### config.mk
export PLATFORM = ihp-sg13g2
export DESIGN_NAME = logic_reducer
export DESIGN_NICKNAME = d
export VERILOG_FILES = /design/src/rtl/logic_reducer_pkg.sv /design/src/rtl/logic_reducer_reduce_word.sv /design/src/rtl/logic_reducer.sv
export SDC_FILE = /design/constraint.sdc
export NUM_CORES = 1
export LEC_CHECK = 0
export BUFFER_PORTS_ARGS = -buffer_cell sg13g2_buf_1
export CORE_AREA = 24 24 87 90
export DETAILED_ROUTE_END_ITERATION = 8
export DIE_AREA = 0 0 111 114
export PLACE_DENSITY_LB_ADDON = 0.15
export REMOVE_ABC_BUFFERS = 1
export SETUP_SLACK_MARGIN = 0.2
export SLEW_MARGIN = 15
export SYNTH_ARGS = -nofsm -noshare
export SYNTH_HDL_FRONTEND = slang
export SYNTH_SLANG_ARGS = --single-unit
### constraint.sdc
create_clock -name clk -period 1.35 [get_ports clk]
set_input_delay 0.27 -clock clk [delete_from_list [all_inputs] [get_ports clk]]
set_output_delay 0.27 -clock clk [all_outputs]
set_load 0.03 [all_outputs]
### src/rtl/logic_reducer_pkg.sv
// Shared encodings for the logic_reducer block: operation codes, base-op
// selectors and FSM states.
package logic_reducer_pkg;

    localparam logic [2:0] OP_AND  = 3'd0;
    localparam logic [2:0] OP_OR   = 3'd1;
    localparam logic [2:0] OP_XOR  = 3'd2;
    localparam logic [2:0] OP_NAND = 3'd4;
    localparam logic [2:0] OP_NOR  = 3'd5;
    localparam logic [2:0] OP_XNOR = 3'd6;

    localparam logic [1:0] BASE_AND = 2'd0;
    localparam logic [1:0] BASE_OR  = 2'd1;
    localparam logic [1:0] BASE_XOR = 2'd2;

    typedef enum logic [1:0] {
        IDLE  = 2'd0,
        ACCUM = 2'd1,
        HOLD  = 2'd2
    } state_t;

endpackage

### src/rtl/logic_reducer_reduce_word.sv
// Combinational reduction of a WIDTH-bit word to one bit under the base op.
// The reserved base op (3) falls back to AND.
module reduce_word
    import logic_reducer_pkg::*;
#(
    parameter int WIDTH = 3
) (
    input  logic [1:0]       base_op,
    input  logic [WIDTH-1:0] data,
    output logic             result
);

    always_comb begin
        result = &data;
        case (base_op)
            BASE_OR:  result = |data;
            BASE_XOR: result = ^data;
            default:  result = &data;
        endcase
    end

endmodule

### src/rtl/logic_reducer.sv
// Handshaked multi-beat logic reducer: folds a packet of WIDTH-bit words into
// one verdict bit, with saturating beat count and overflow flag.
//
// state | meaning
// IDLE  | waiting for the first beat of a packet
// ACCUM | folding further beats into the accumulator
// HOLD  | result presented, waiting for out_ready
module logic_reducer
    import logic_reducer_pkg::*;
#(
    parameter int WIDTH     = 3,
    parameter int MAX_BEATS = 16,
    localparam int BW       = $clog2(MAX_BEATS + 1)
) (
    input  logic             clk,
    input  logic             rst_n,
    input  logic             in_valid,
    output logic             in_ready,
    input  logic [WIDTH-1:0] in_data,
    input  logic             in_last,
    input  logic [2:0]       in_op,
    output logic             out_valid,
    input  logic             out_ready,
    output logic             out_result,
    output logic [BW-1:0]    out_beats,
    output logic             out_overflow
);

    state_t          state_q, state_d;
    logic [2:0]      op_q;
    logic            acc_q;
    logic            res_q;
    logic [BW-1:0]   beats_q;
    logic            ovf_q;

    logic            first;
    logic            accept;
    logic [1:0]      base_op;
    logic            word_red;
    logic            fold_red;
    logic            acc_next;
    logic            invert;

    assign first   = (state_q == IDLE);
    assign accept  = in_valid && in_ready;
    // The op is live on the first beat and frozen in op_q afterwards.
    assign base_op = first ? in_op[1:0] : op_q[1:0];
    assign invert  = first ? in_op[2] : op_q[2];

    reduce_word #(.WIDTH(WIDTH)) u_word (
        .base_op (base_op),
        .data    (in_data),
        .result  (word_red)
    );

    // Folding the running bit with the new word's bit is itself a 2-bit reduction.
    reduce_word #(.WIDTH(2)) u_fold (
        .base_op (base_op),
        .data    ({acc_q, word_red}),
        .result  (fold_red)
    );

    assign acc_next = first ? word_red : fold_red;

    always_ff @(posedge clk or negedge rst_n) begin
        if (!rst_n) state_q <= IDLE;
        else        state_q <= state_d;
    end

    always_comb begin
        state_d   = state_q;
        in_ready  = 1'b0;
        out_valid = 1'b0;
        case (state_q)
            IDLE: begin
                in_ready = 1'b1;
                if (in_valid) state_d = in_last ? HOLD : ACCUM;
            end
            ACCUM: begin
                in_ready = 1'b1;
                if (in_valid && in_last) state_d = HOLD;
            end
            HOLD: begin
                out_valid = 1'b1;
                if (out_ready) state_d = IDLE;
            end
            default: state_d = IDLE;
        endcase
    end

    always_ff @(posedge clk or negedge rst_n) begin
        if (!rst_n) begin
            op_q    <= OP_AND;
            acc_q   <= 1'b0;
            res_q   <= 1'b0;
            beats_q <= '0;
            ovf_q   <= 1'b0;
        end else if (accept) begin
            acc_q <= acc_next;
            if (first) begin
                op_q    <= in_op;
                beats_q <= BW'(1);
                ovf_q   <= 1'b0;
            end else if (beats_q == BW'(MAX_BEATS)) begin
                ovf_q <= 1'b1;
            end else begin
                beats_q <= beats_q + BW'(1);
            end
            if (in_last) res_q <= acc_next ^ invert;
        end
    end

    assign out_result   = res_q;
    assign out_beats    = beats_q;
    assign out_overflow = ovf_q;

endmodule

# ---- Yosys cells after proc, flatten, opt, wreduce, memory -nomap -nowiden
# Index checks and enable logic that the tools add are counted.
dict set report word_totals {
  in_bits 11
  latch_bits 0
  reg_bits 13
  memories 0
  ramBits 0
  romBits 0
  out_inout_bits 9
  word_cells 49
}
dict set report op_classes {
  muxes 16
  multipliers 0
  n_div 0
  bitwise 1
  magnitude_cmp 0
  n_reduce_logical 16
  n_shift 0
  n_addsub 1
  eq_ne 9
}
# cell count
set ops {}
lappend ops {{two-way mux 2 bit} 5}
lappend ops {{two-way mux 5 bit} 2}
lappend ops {{AND reduction 2 bit} 5}
lappend ops {{two-way mux 1 bit} 6}
lappend ops {{inequality test 2 bit (second input constant)} 3}
lappend ops {{one-hot mux 2 bit (3 select lines)} 1}
lappend ops {{AND reduction 3 bit} 2}
lappend ops {{adder 5 x 1 -> 5 bit (second input constant)} 1}
lappend ops {{equality test 5 bit (second input constant)} 1}
lappend ops {{equality test 2 x 1 -> 1 bit (second input constant)} 2}
lappend ops {{equality test 2 bit (second input constant)} 2}
lappend ops {{one-hot mux 1 bit (2 select lines)} 2}
lappend ops {{OR reduction 2 bit} 2}
lappend ops {{OR reduction 3 bit} 1}
lappend ops {{parity 3 bit} 1}
lappend ops {{logical AND 1 bit} 2}
lappend ops {{zero test 2 bit} 1}
lappend ops {{inequality test 2 x 1 -> 1 bit (second input constant)} 1}
lappend ops {{nonzero test 2 bit} 1}
lappend ops {{parity 2 bit} 1}
lappend ops {{bitwise XOR 1 bit} 1}

# ---- Longest topological paths before layout
# Gate-level depths: netlist of run 1.
dict set report logic_depth {
  word_depth 8
  ltp_mapped 6
  ltp_nobuf 6
}

# ---- By module
# From an unflattened synthesis of run 1, not the netlist that was laid out.
dict set report hier_totals {
  hier_cells 81
  hier_area_um2 1364.4
}
# module instances cells_each area_each_um2 seq_area_each_um2
set modules_own_cells {}
lappend modules_own_cells {logic_reducer 1 66 1208.4 636.9}
lappend modules_own_cells {{reduce_word (u_word)} 1 9 94.3 0.0}
lappend modules_own_cells {{reduce_word (u_fold)} 1 6 61.7 0.0}

# ---- Worst setup path before layout of run 1
# Ideal clock, no wire load.
dict set report synth_path {
  path_type {input to register}
  start {in in_data[2]}
  end {reg res_q (netlist: out_result)}
  t_required_ns 1.231
  n_path_buf 0
  t_arrival_ns 0.903
  path_slack_ns 0.328
  path_stages 6
  setup_time_ns 0.119
  path_cell_list {nor2b_1 a22oi_1 a221oi_1 or3_1 or4_1 nand3_1}
}
dict set report synth_via {
  elab_chain_len 6
  elab_cells_between_ends 10
  cone_classes {mux (3); bitwise (1); reduce/logical (6)}
}
# element line_no
set synth_lines {}
lappend synth_lines {{start: declaration} logic_reducer.sv:19} ;# input logic [WIDTH-1:0] in_data,
lappend synth_lines {{AND reduction 3 bit, or another cell as far along} logic_reducer_reduce_word.sv:18} ;# default: result = &data;
lappend synth_lines {{one-hot mux 1 bit (2 select lines) (*)} logic_reducer_reduce_word.sv:15} ;# case (base_op)
lappend synth_lines {{AND reduction 2 bit, or another cell as far along} logic_reducer_reduce_word.sv:18}
lappend synth_lines {{one-hot mux 1 bit (2 select lines)} logic_reducer_reduce_word.sv:15}
lappend synth_lines {{two-way mux 1 bit (*)} logic_reducer.sv:63} ;# assign acc_next = first ? word_red : fold_red;
lappend synth_lines {{bitwise XOR 1 bit (*)} logic_reducer.sv:109} ;# if (in_last) res_q <= acc_next ^ invert;
lappend synth_lines {{end signal: assignment} logic_reducer.sv:109}
lappend synth_lines {{end: declaration} logic_reducer.sv:32} ;# logic res_q;
# Every way passes the cells marked *; elsewhere a longest branch is shown, timed or not.
# A chain may end at the register's enable or synchronous reset.

# ---- Worst setup path in the final report of run 1
dict set report layout_path {
  start {reg acc_q}
  end {reg res_q (netlist: out_result)}
}
dict set report layout_via {
  elab_chain_len 4
  elab_cells_between_ends 6
  cone_classes {mux (2); bitwise (1); reduce/logical (3)}
}
# element line_no
set layout_lines {}
lappend layout_lines {{start: declaration} logic_reducer.sv:31} ;# logic acc_q;
lappend layout_lines {{start signal: assignment} logic_reducer.sv:99} ;# acc_q <= acc_next;
lappend layout_lines {{AND reduction 2 bit, or another cell as far along} logic_reducer_reduce_word.sv:18}
lappend layout_lines {{one-hot mux 1 bit (2 select lines) (*)} logic_reducer_reduce_word.sv:15}
lappend layout_lines {{two-way mux 1 bit (*)} logic_reducer.sv:63}
lappend layout_lines {{bitwise XOR 1 bit (*)} logic_reducer.sv:109}
# Marked as above.

==> summary.md, run 1 <==
| Metric | Value |
|---|---|
| Share of cells above drive strength 1 | 0.1271 |
| Delay of the slowest critical-path stage | approximately 0.24 ns |
| Critical register-to-register path startpoint | acc_q$_DFFE_PN0P_ |
| # hold bufs at CTS | 0 |
| Post-route insts no fill | 118 |
| Largest net degree at the start of global routing | 9 |
| Rows | 16 |
| Worst hold path type | primary input to register |
| Metal3 GRT Util | 0.05627 |
| Tap Count | 0 |
| Critical Path AT | 1.13 ns |
| Ant. Diodes | 0 |
| CTS tree | built |
| Min Tclk post-route | 1.069 ns |
| Slowest CP cell | dfrbpq_1 |
| Critical path class | register to register |
| Peak supply drop | 0.004011 V |
| Initial antenna violation count | 0 |
| Grt peak-use layer | Metal2 |
| Worst slew pin tran | 0.2295 ns |
| # Post-CTS Setup Buffers | 0 |
| DR WL Metal3 | approximately 1300 microns |
| Overall routing resource usage | 0.03295 |
| Detailed-route via count | 729 |
| Syn Area/Cell | 15.20 sq um |
| Fillcell total | between 200 and 300 |
| Int Power | between 0.7 and 0.8 mW |
| Highest Clock Rate | 935.1 MHz |
| H-tree Lvls | 1 |
| Clock power frac | 0.124 |
| HPWL after DPL | 2256 microns |
| Synth unique cells | 26 |
| Cells after Synth | 93 |
| Pins over their fanout limit | 0 |
| Power per cell area | 632.5 nW/um^2 |
| Comb power frac | 0.238 |
| Metal4 wire len | between 30 and 40 microns |
| Antenna viol nets, final | 0 |
| Relative slew slack | 0.9085 |
| MaxCap Viol Count | 0 |
| Flops & latches, synth | 13 |
| Final period util | 0.7922 |
| Later-pin clock latency in the skew report | 0.18 ns |
| Final Max Tran Viols | 0 |
| Net Sw Frac | 0.2617 |
| Fin. Hold Viols | 0 |
| Die Area | roughly 13000 sq um |
| DR pass1 iterations | 4 |
| CTS Buffer Depth | 2 |
| Crit path from | acc_q$_DFFE_PN0P_ |
| Post-route setup TNS | 0 ns |
| Area Growth Syn to Fin | 14.38% |
| Die X | 111 microns |
| Placed Instances | 114 |
| Max Fanout on Critical Path | 6 |
| Core region area | 3803 sq um |
| Die height | 114 microns |
| Sequential cell area fraction in the yosys report | 0.4506 |
| CTS sink cnt | 13 |
| WL Metal2 | roughly 1400 microns |
| Via-to-Cell Ratio | between 6 and 7 |
| Post-synthesis cell area | 1413 sq um |
| Hold Path Origin | out_ready |
| Ys Warns | 1 |
| Final wirelength | 2800 microns |
| Clock skew | roughly 0.0047 ns |
| CP Data Required Time | 1.41 ns |
| Iter 0 DRT Violations | 38 |
| Global-route track usage on Metal2 | 0.07829 |
| CP Launch Type | register |
| Remaining DRCs | 0 |
| First-pass GRT wire length | 4593 microns |
| CP Cell Sequence | nor2b_1, a22oi_1, a221oi_1, or3_1, or4_1, nand3_1 |
| Status | finished clean |
| Seq pwr share | 0.638 |
| Final net count | 130 |
| Worst-path clk slew | 0.07 ns |
| Unrepaired setup endpoints after global routing | false |
| Average wire per standard cell | approximately 24 microns |
| Sw Pwr | 0.2676 mW |
| Starting density of the core | 0.3717 |
| Port Buffers | 19 |
| Multi-input logic area | 734.8 sq um |
| CTS buffer count | 3 |
| Clk root buf | buf_2 |
| I/O pin count | 20 |
| CP endpoint kind | register |
| Lkg Pwr | 137.6 nW |
| Metal4 Usage GRT | 0 |
| Grt ovf | 0 |
| Seq. cell area | 638.7 sq um |
| Setup violations, final | 0 |
| Vias in the first global route | 778 |
| Global placement routability congestion | just under 0.5 |
[through the flow]
stage / total power, mW / setup slack, ns / instance area [sq um] / hold WS, ns / utilization
3_3_place_gp: 0.8980 / 0.1729 / 1568 / 0.2894 / 0.4122
6_report: 1.023 / 0.2806 / 1617 / 0.2339 / 0.4251
5_1_grt: 1.073 / 0.2008 / 1617 / 0.2215 / 0.4251
2_1_floorplan: 0.8203 / 0.3280 / 1406 / 0.2902 / -
3_5_place_dp: 0.8998 / 0.1441 / 1568 / 0.2949 / 0.4122
4_1_cts: 1.020 / 0.2014 / 1604 / 0.2346 / 0.4218
[cell usage after synthesis, drive strengths merged]
| library cell | instances | area share |
|---|---|---|
| and2 | 4 | 0.026 |
| nor3 | 4 | 0.031 |
| nand4 | 3 | 0.023 |
| inv | 7 | 0.027 |
| mux2 | 5 | 0.065 |
| or2 | 2 | 0.015 |
| nand3b | 1 | 0.0090 |
| or3 | 1 | 0.0090 |
| o21ai | 11 | 0.071 |
| a21oi | 4 | 0.026 |
| nor4 | 1 | 0.0077 |
| or4 | 1 | 0.010 |
| nand2b | 2 | 0.013 |
| buf | 1 | 0.0051 |
| nor2b | 5 | 0.032 |
| a22oi | 4 | 0.031 |
| a221oi | 1 | 0.010 |
| nand3 | 3 | 0.019 |
| nor2 | 7 | 0.039 |
| nand2 | 10 | 0.054 |
| dfrbpq | 13 | 0.45 |
| a21o | 3 | 0.027 |
[kinds of logic (layout without fill, tap and decap cells)]
group | after synthesis | after routing | share of synthesized area
AND/OR/NAND/NOR | 44 | 44 | 0.2876
buffers and inverters | 8 | 33 | 0.03210
flip-flops | 13 | 13 | 0.4506
AO/OA/AOI/OAI | 23 | 23 | 0.1642
multiplexers | 5 | 5 | 0.06548
[final timing paths]
kind                                                to  slack [ns]  cells after the start
worst max register to register  out_result$_DFFE_PN0P_        0.28                      6
worst min-delay path            state_q[1]$_DFFE_PN0P_        0.23                      2
max in group asynchronous       state_q[0]$_DFFE_PN0P_        0.75                      2
worst min register to register  state_q[0]$_DFFE_PN0P_        0.31                      1
worst max-delay path            out_result$_DFFE_PN0P_        0.28                      6
min in group asynchronous          op_q[1]$_DFFE_PN0P_        0.40                      1
[layout make-up]
class,count,share of cell area
Timing Repair Buffer,22,0.1055
Clock buffer,3,0.01684
Sequential cell,13,0.3951
Inverter,7,0.02469
Multi-Input combinational cell,72,0.4545
Clock inverter,1,0.003367
[flip-flops by register name, summed over array words and instances, names as in the netlist]
| name | count |
|---|---|
| out_beats | 5 |
| op_q | 3 |
| state_q | 2 |
| acc_q | 1 |
| out_overflow | 1 |
| out_result | 1 |
[routing by layer]
layer	share of wire	vias up
Metal1	-	387
Metal2	0.52	336
Metal3	0.47	6
Metal4	0.014	0
Metal5	0	-
[power groups by stage]
| stage | sequential (mW) | combinational, mW | clock, mW |
|---|---|---|---|
| finish | 0.652 | 0.243 | 0.127 |
| floorplan | 0.683 | 0.137 | 0 |
| CTS | 0.650 | 0.241 | 0.129 |
| global route | 0.660 | 0.268 | 0.146 |
| detailed placement | 0.662 | 0.238 | 0 |
| global placement | 0.660 | 0.238 | 0 |
[repair_timing]
| item | 4_1_cts | 5_1_grt |
|---|---|---|
| setup endpoints to repair | 1 | 3 |
| pin swaps | 0 | 0 |
| resized for setup | 2 | 4 |
[cell usage in the layout (no fill, tap or decap), drive strengths merged]
cell and count:
buf 25, dfrbpq 13, o21ai 11, nand2 10, inv 8, nor2 7
mux2 5, nor2b 5, and2 4, a22oi 4, a21oi 4, nor3 4
nand4 3, a21o 3, nand3 3, or2 2, nand2b 2, nand3b 1
a221oi 1, or3 1, or4 1, nor4 1
[critical path: cells and delay by family (launching register included)]
kind,cells,cell delay (ns)
flip-flops,1,0.24
AO/OA/AOI/OAI,2,0.18
AND/OR/NAND/NOR,4,0.55
No activity file was read; power rests on OpenSTA's default activity.
==> run 2: changes to the inputs <==
==> constraint.sdc (replaced) <==
create_clock -name clk -period 0.9 [get_ports clk]
set_input_delay 0.18 -clock clk [delete_from_list [all_inputs] [get_ports clk]]
set_output_delay 0.18 -clock clk [all_outputs]
set_load 0.03 [all_outputs]
==> run 2 against run 1 <==
  * The flow now finishes with violations (setup timing)
  * Critical path type unchanged
  * Clock power up 54%
  * Register-to-register slack worse by 0.39 ns
  * Largest power group unchanged
  * Critical endpoint unchanged
  * Sequential share of layout area down 10 points
  * Fmax up 5.4%
  * Non-clock buffer count up 41
  * Clock skew down 0.00077 ns
==> summary.md, run 2 (same netlist as run 1, synthesis figures left out) <==
| Metric | Value |
|---|---|
| Status | finished with violations |
| Failing checks | setup timing |
| Pins over their fanout limit | 0 |
| Area Growth Syn to Fin | 57.00% |
| Power per cell area | 833.8 nW/um^2 |
| Overall routing resource usage | 0.03599 |
| Design Power | 1.850 mW |
| Commonest non-fill, non-tap cells in the layout | buf_1, o21ai_1, buf_2, buf_8, dfrbpq_2 |
| DR WL Metal3 | 1329 microns |
| Metal4 wire len | slightly below 60 microns |
| Via-to-Cell Ratio | 5.264 |
| Design area | 2219 sq um |
| WL Metal2 | 1829 microns |
| Final net count | 171 |
| Final wirelength | 3219 microns |
| Unrepaired setup endpoints after global routing | true |
| Most common cell after layout, fill and taps aside | buf_1 |
| # hold bufs at CTS | 0 |
| Global placement routability congestion | 0.4906 |
| Worst hold path type | primary input to register |
| Max Fanout on Critical Path | 4 |
| CTS tree | built |
| H-tree Lvls | 1 |
| Final setup margin | -0.1144 ns |
| Lkg Pwr | between 100 and 150 nW |
| Setup slack, reg-to-reg | -0.11 ns |
| Highest Clock Rate | approximately 1000 MHz |
| MaxCap Viol Count | 0 |
| Relative slew slack | 0.9257 |
| Grt ovf | 0 |
| Detailed-route via count | 837 |
| CP endpoint kind | register |
| Fin Hold WS | 0.1366 ns |
| Tap Count | 0 |
| Later-pin clock latency in the skew report | roughly 0.18 ns |
| CTS Buffer Depth | 2 |
| Die X | 111 microns |
| Fin. Hold Viols | 0 |
| Die height | 114 microns |
| HPWL after DPL | around 2500 microns |
| Ant. Diodes | 0 |
| Antenna viol nets, final | 0 |
| CTS sink cnt | 13 |
| Remaining DRCs | 0 |
| Iter 0 DRT Violations | 43 |
| Max reg flops | 5 |
| Worst slew pin tran | between 0.15 and 0.2 ns |
| Delay of the slowest critical-path stage | 0.22 ns |
| Initial antenna violation count | 0 |
| Most used cell, CP | a22oi_1 |
| CP Launch Type | register |
| Port Buffers | 19 |
| Largest net degree at the start of global routing | 8 |
| CP Data Required Time | 0.96 ns |
| Critical path class | register to register |
| Critical Path AT | 1.08 ns |
| CP Cell Sequence | or2_2, a22oi_1, a22oi_1, nor3_2, or4_1, nand3_1 |
| Slowest CP cell | dfrbpq_2 |
| First-pass GRT wire length | 5090 microns |
| Die Area | approximately 13000 sq um |
| Starting density of the core | 0.3717 |
| Rows | 16 |
| Peak supply drop | roughly 0.006 V |
| Core region area | approximately 3800 sq um |
| DR pass1 iterations | 4 |
| Clk root buf | buf_2 |
| Min Tclk post-route | 1.014 ns |
| Placed cell area | 1787 sq um |
| Average wire per standard cell | 20.25 microns |
| Share of cells above drive strength 1 | 0.3145 |
| Final period util | 1.127 |
| Setup violations, final | 10 |
| I/O pin count | 20 |
| Worst-path clk slew | 0.08 ns |
| Clock skew | 0.003930 ns |
| Final Max Tran Viols | 0 |
| CTS buffer count | 3 |
| Vias in the first global route | 902 |
## run 2: routing by layer
metal	part of all wire	GRT usage	vias to the layer above
Metal5	0	0	-
Metal4	0.018	0	0
Metal3	0.41	0.05541	19
Metal2	0.57	0.09371	348
Metal1	-	-	470
## run 2: worst max-delay path: cells and delay by family (launching register included)
kind	cells	cell delay, ns
compound gates	2	0.20
flops	1	0.22
simple gates	4	0.49
## run 2: worst paths after layout
check                                            to                      from  cells after the start
hold / removal               state_q[1]$_DFFE_PN0P_                 out_ready                      2
setup / recovery             out_result$_DFFE_PN0P_    state_q[1]$_DFFE_PN0P_                      6
hold reg to reg            out_overflow$_DFFE_PN0P_  out_overflow$_DFFE_PN0P_                      2
max in group asynchronous  out_beats[3]$_DFFE_PN0P_                     rst_n                      2
setup reg to reg             out_result$_DFFE_PN0P_    state_q[1]$_DFFE_PN0P_                      6
min in group asynchronous    state_q[0]$_DFFE_PN0P_                     rst_n                      2
## run 2: where the power goes
part / total [mW] / internal (mW) / switching (mW)
Clock: 0.195 / 0.0707 / 0.124
Combinational: 0.683 / 0.386 / 0.297
Sequential: 0.972 / 0.918 / 0.0538
## run 2: timing repair
item                                    4_1_cts  5_1_grt
endpoints found under the setup margin       22       22
setup buffers                                 9        2
gates cloned                                  0        0
pin swaps                                    12        7
endpoints found under the hold margin         0        0
resized for setup                            41       19
## run 2: metrics by stage
step	worst slack, ns	std cells	TNS, ns	util
after floorplan	-0.1142	92	-0.2914	-
after global placement	-0.1541	144	-0.2813	0.4699
after detailed placement	-0.2091	144	-0.4441	0.4699
after CTS	-0.1021	157	-0.5628	0.5386
after global routing	-0.1757	159	-1.365	0.5835
final	-0.1144	159	-0.6765	0.5835
## run 2: final cells by class
cell class                 instances  area [sq um]
timing repair buffer              63         723.9
multi-input combinational         72         767.5
clock buffer                       3         27.22
clock inverter                     1         5.443
inverter                           7         43.55
sequential                        13         651.4
fill                             214          1584
==> run 3: changes to the inputs <==
--- a/config.mk
+++ b/config.mk
@@ -6,9 +6,9 @@
 export NUM_CORES = 1
 export LEC_CHECK = 0
 export BUFFER_PORTS_ARGS = -buffer_cell sg13g2_buf_1
-export CORE_AREA = 24 24 87 90
+export CORE_AREA = 18 18 81 84
 export DETAILED_ROUTE_END_ITERATION = 8
-export DIE_AREA = 0 0 111 114
+export DIE_AREA = 0 0 99 102
 export PLACE_DENSITY_LB_ADDON = 0.15
 export REMOVE_ABC_BUFFERS = 1
 export SETUP_SLACK_MARGIN = 0.2
==> run 3 against run 2 <==
  * The flow still finishes with violations (setup timing)
  * Final area about the same
  * First-iteration DRC count increased by 7.0%
  * Die area decreased by 20%
  * Combinational power decreased by 3.2%
  * Clock skew increased by 0.0029 ns
  * Critical path type unchanged
  * Power decreased by 1.7%
  * Critical endpoint unchanged
==> summary.md, run 3 (same netlist as run 1, synthesis figures left out) <==
| Metric | Value |
|---|---|
| Status | finished with violations |
| Failing checks | setup timing |
| CP Launch Type | register |
| First-pass GRT wire length | 4982 microns |
| Iter 0 DRT Violations | 46 |
| WL Metal2 | between 1500 and 2000 microns |
| Commonest non-fill, non-tap cells in the layout | buf_1, buf_2, o21ai_1 |
| CTS tree | built |
| CTS Buffer Depth | 2 |
| Comb power frac | 0.364 |
| Placed cell area | 1787 sq um |
| Die height | 102 microns |
| Setup violations, final | 10 |
| CP endpoint kind | register |
| Starting density of the core | 0.3525 |
| Power per cell area | 820.1 nW/um^2 |
| Tap Count | 0 |
| CP Data Required Time | about 0.96 ns |
| HPWL after DPL | 2342 microns |
| Net Sw Frac | 0.2534 |
| Antenna viol nets, final | 0 |
| Final net count | 171 |
| Clk root buf | buf_2 |
| Peak supply drop | 0.005174 V |
| Worst hold path type | primary input to register |
| Die Area | between 10000 and 15000 sq um |
| H-tree Lvls | 1 |
| Area Growth Syn to Fin | 56.87% |
| Clock power frac | 0.101 |
| Lkg Pwr | 126.7 nW |
| Worst-path clk slew | approximately 0.080 ns |
| Int Power | 1.357 mW |
| Critical path class | register to register |
| CTS buffer count | 3 |
| Delay of the slowest critical-path stage | 0.21 ns |
| Most common cell after layout, fill and taps aside | buf_1 |
| Pins over their fanout limit | 0 |
| Global placement routability congestion | 0.4806 |
| Share of cells above drive strength 1 | 0.3082 |
| Metal4 wire len | ~87 microns |
| Seq pwr share | 0.535 |
| CP Cell Sequence | or2_2, a22oi_1, a22oi_1, nor3_2, or4_1, nand3_1 |
| Grt ovf | 0 |
| Rows | 17 |
| Final wirelength | 3170 microns |
| Relative slew slack | 0.9292 |
| I/O pin count | 20 |
| Final period util | 1.099 |
| Fin. Hold Viols | 0 |
| Dpl ws | -0.1899 ns |
| DR pass1 iterations | 4 |
| Overall routing resource usage | 0.04453 |
| Post-route setup TNS | -0.5164 ns |
| Clock skew | 0.006786 ns |
| Highest Clock Rate | 1011 MHz |
| Max Fanout on Critical Path | 4 |
| Vias in the first global route | around 830 |
| Final setup margin | -0.08866 ns |
| Design area | 2217 sq um |
| DR WL Metal3 | 1189 microns |
| Initial antenna violation count | 0 |
| Average wire per standard cell | between 15 and 20 microns |
| Ant. Diodes | 0 |
| Final Max Tran Viols | 0 |
| Critical Path AT | 1.05 ns |
| Worst slew pin tran | 0.1775 ns |
| Slowest CP cell | dfrbpq_2 |
| Sw Pwr | 0.4607 mW |
| Core region area | 4010 sq um |
| Detailed-route via count | 872 |
| Largest net degree at the start of global routing | 9 |
| CTS sink cnt | 13 |
| Unrepaired setup endpoints after global routing | true |
| Min Tclk post-route | 0.9887 ns |
| MaxCap Viol Count | 0 |
| Later-pin clock latency in the skew report | 0.17 ns |
| Design Power | 1.818 mW |
| Max reg flops | 5 |
| Remaining DRCs | 0 |
| Most used cell, CP | a22oi_1 |
| Via-to-Cell Ratio | about 5.5 |
| Port Buffers | 19 |
| Die X | around 99 microns |
## run 3: changes by cell type in the layout (fill, tap and decap cells not counted)
cell,before,now
dfrbpq_2,8,7
buf_4,2,3
buf_2,10,12
buf_1,42,40
inv_2,3,1
nor2_2,4,3
buf_8,10,9
inv_8,0,1
inv_1,5,6
nor2_1,3,4
dfrbpq_1,5,6
## run 3: cell type report
class | instances | area, sq um
Sequential cell | 13 | 649.6
Fill cell | 239 | 1793
Multi-Input combinational cell | 72 | 763.9
Clock inverter | 1 | 5.443
Timing Repair Buffer | 63 | 718.5
Inverter | 7 | 52.62
Clock buffer | 3 | 27.22
## run 3: timing repair
item | in CTS | in global routing
hold endpoints to repair | 0 | 0
endpoints found under the setup margin | 22 | 22
setup buffers | 9 | 4
gates cloned | 0 | 0
gates resized for setup | 39 | 19
pin swaps | 15 | 6
hold buffers | 0 | 0
## run 3: path summary, 6_finish.rpt
kind                                     startpoint  slack, ns  depth (start not counted)                        to
min in group asynchronous                     rst_n       0.32                          1  out_beats[4]$_DFFE_PN0P_
max                          state_q[0]$_DFFE_PN0P_      -0.09                          6    out_result$_DFFE_PN0P_
max reg2reg                  state_q[0]$_DFFE_PN0P_      -0.09                          6    out_result$_DFFE_PN0P_
max in group asynchronous                     rst_n       0.46                          2  out_beats[3]$_DFFE_PN0P_
min reg2reg                out_overflow$_DFFE_PN0P_       0.30                          2  out_overflow$_DFFE_PN0P_
min                                       out_ready       0.15                          2    state_q[1]$_DFFE_PN0P_
## run 3: layer usage
layer / track usage / vias up / part of all wire
Metal1: - / 469 / -
Metal3: 0.05946 / 17 / 0.38
Metal4: 0 / 0 / 0.027
Metal5: 0 / - / 0
Metal2: 0.1255 / 386 / 0.60
## run 3: critical path: cells and delay by family, from the launching register on
family / cells / cell delay [ns]
simple gates: 4 / 0.48
flops: 1 / 0.21
compound gates: 2 / 0.19
## run 3: per-stage QoR
stage	std cells	hold WS, ns	utilization
after detailed placement	142	0.2788	0.4457
after floorplan	92	0.2616	-
final	159	0.1451	0.5529
after global routing	159	0.1419	0.5529
after CTS	155	0.1300	0.5154
after global placement	142	0.2746	0.4457
## run 3: power by group through the flow
stage	clock, mW	sequential, mW	combinational, mW
detailed placement	0	0.973	0.447
CTS	0.195	0.964	0.583
finish	0.183	0.973	0.661
floorplan	0	1.02	0.206
global route	0.207	0.979	0.715
global placement	0	0.970	0.441
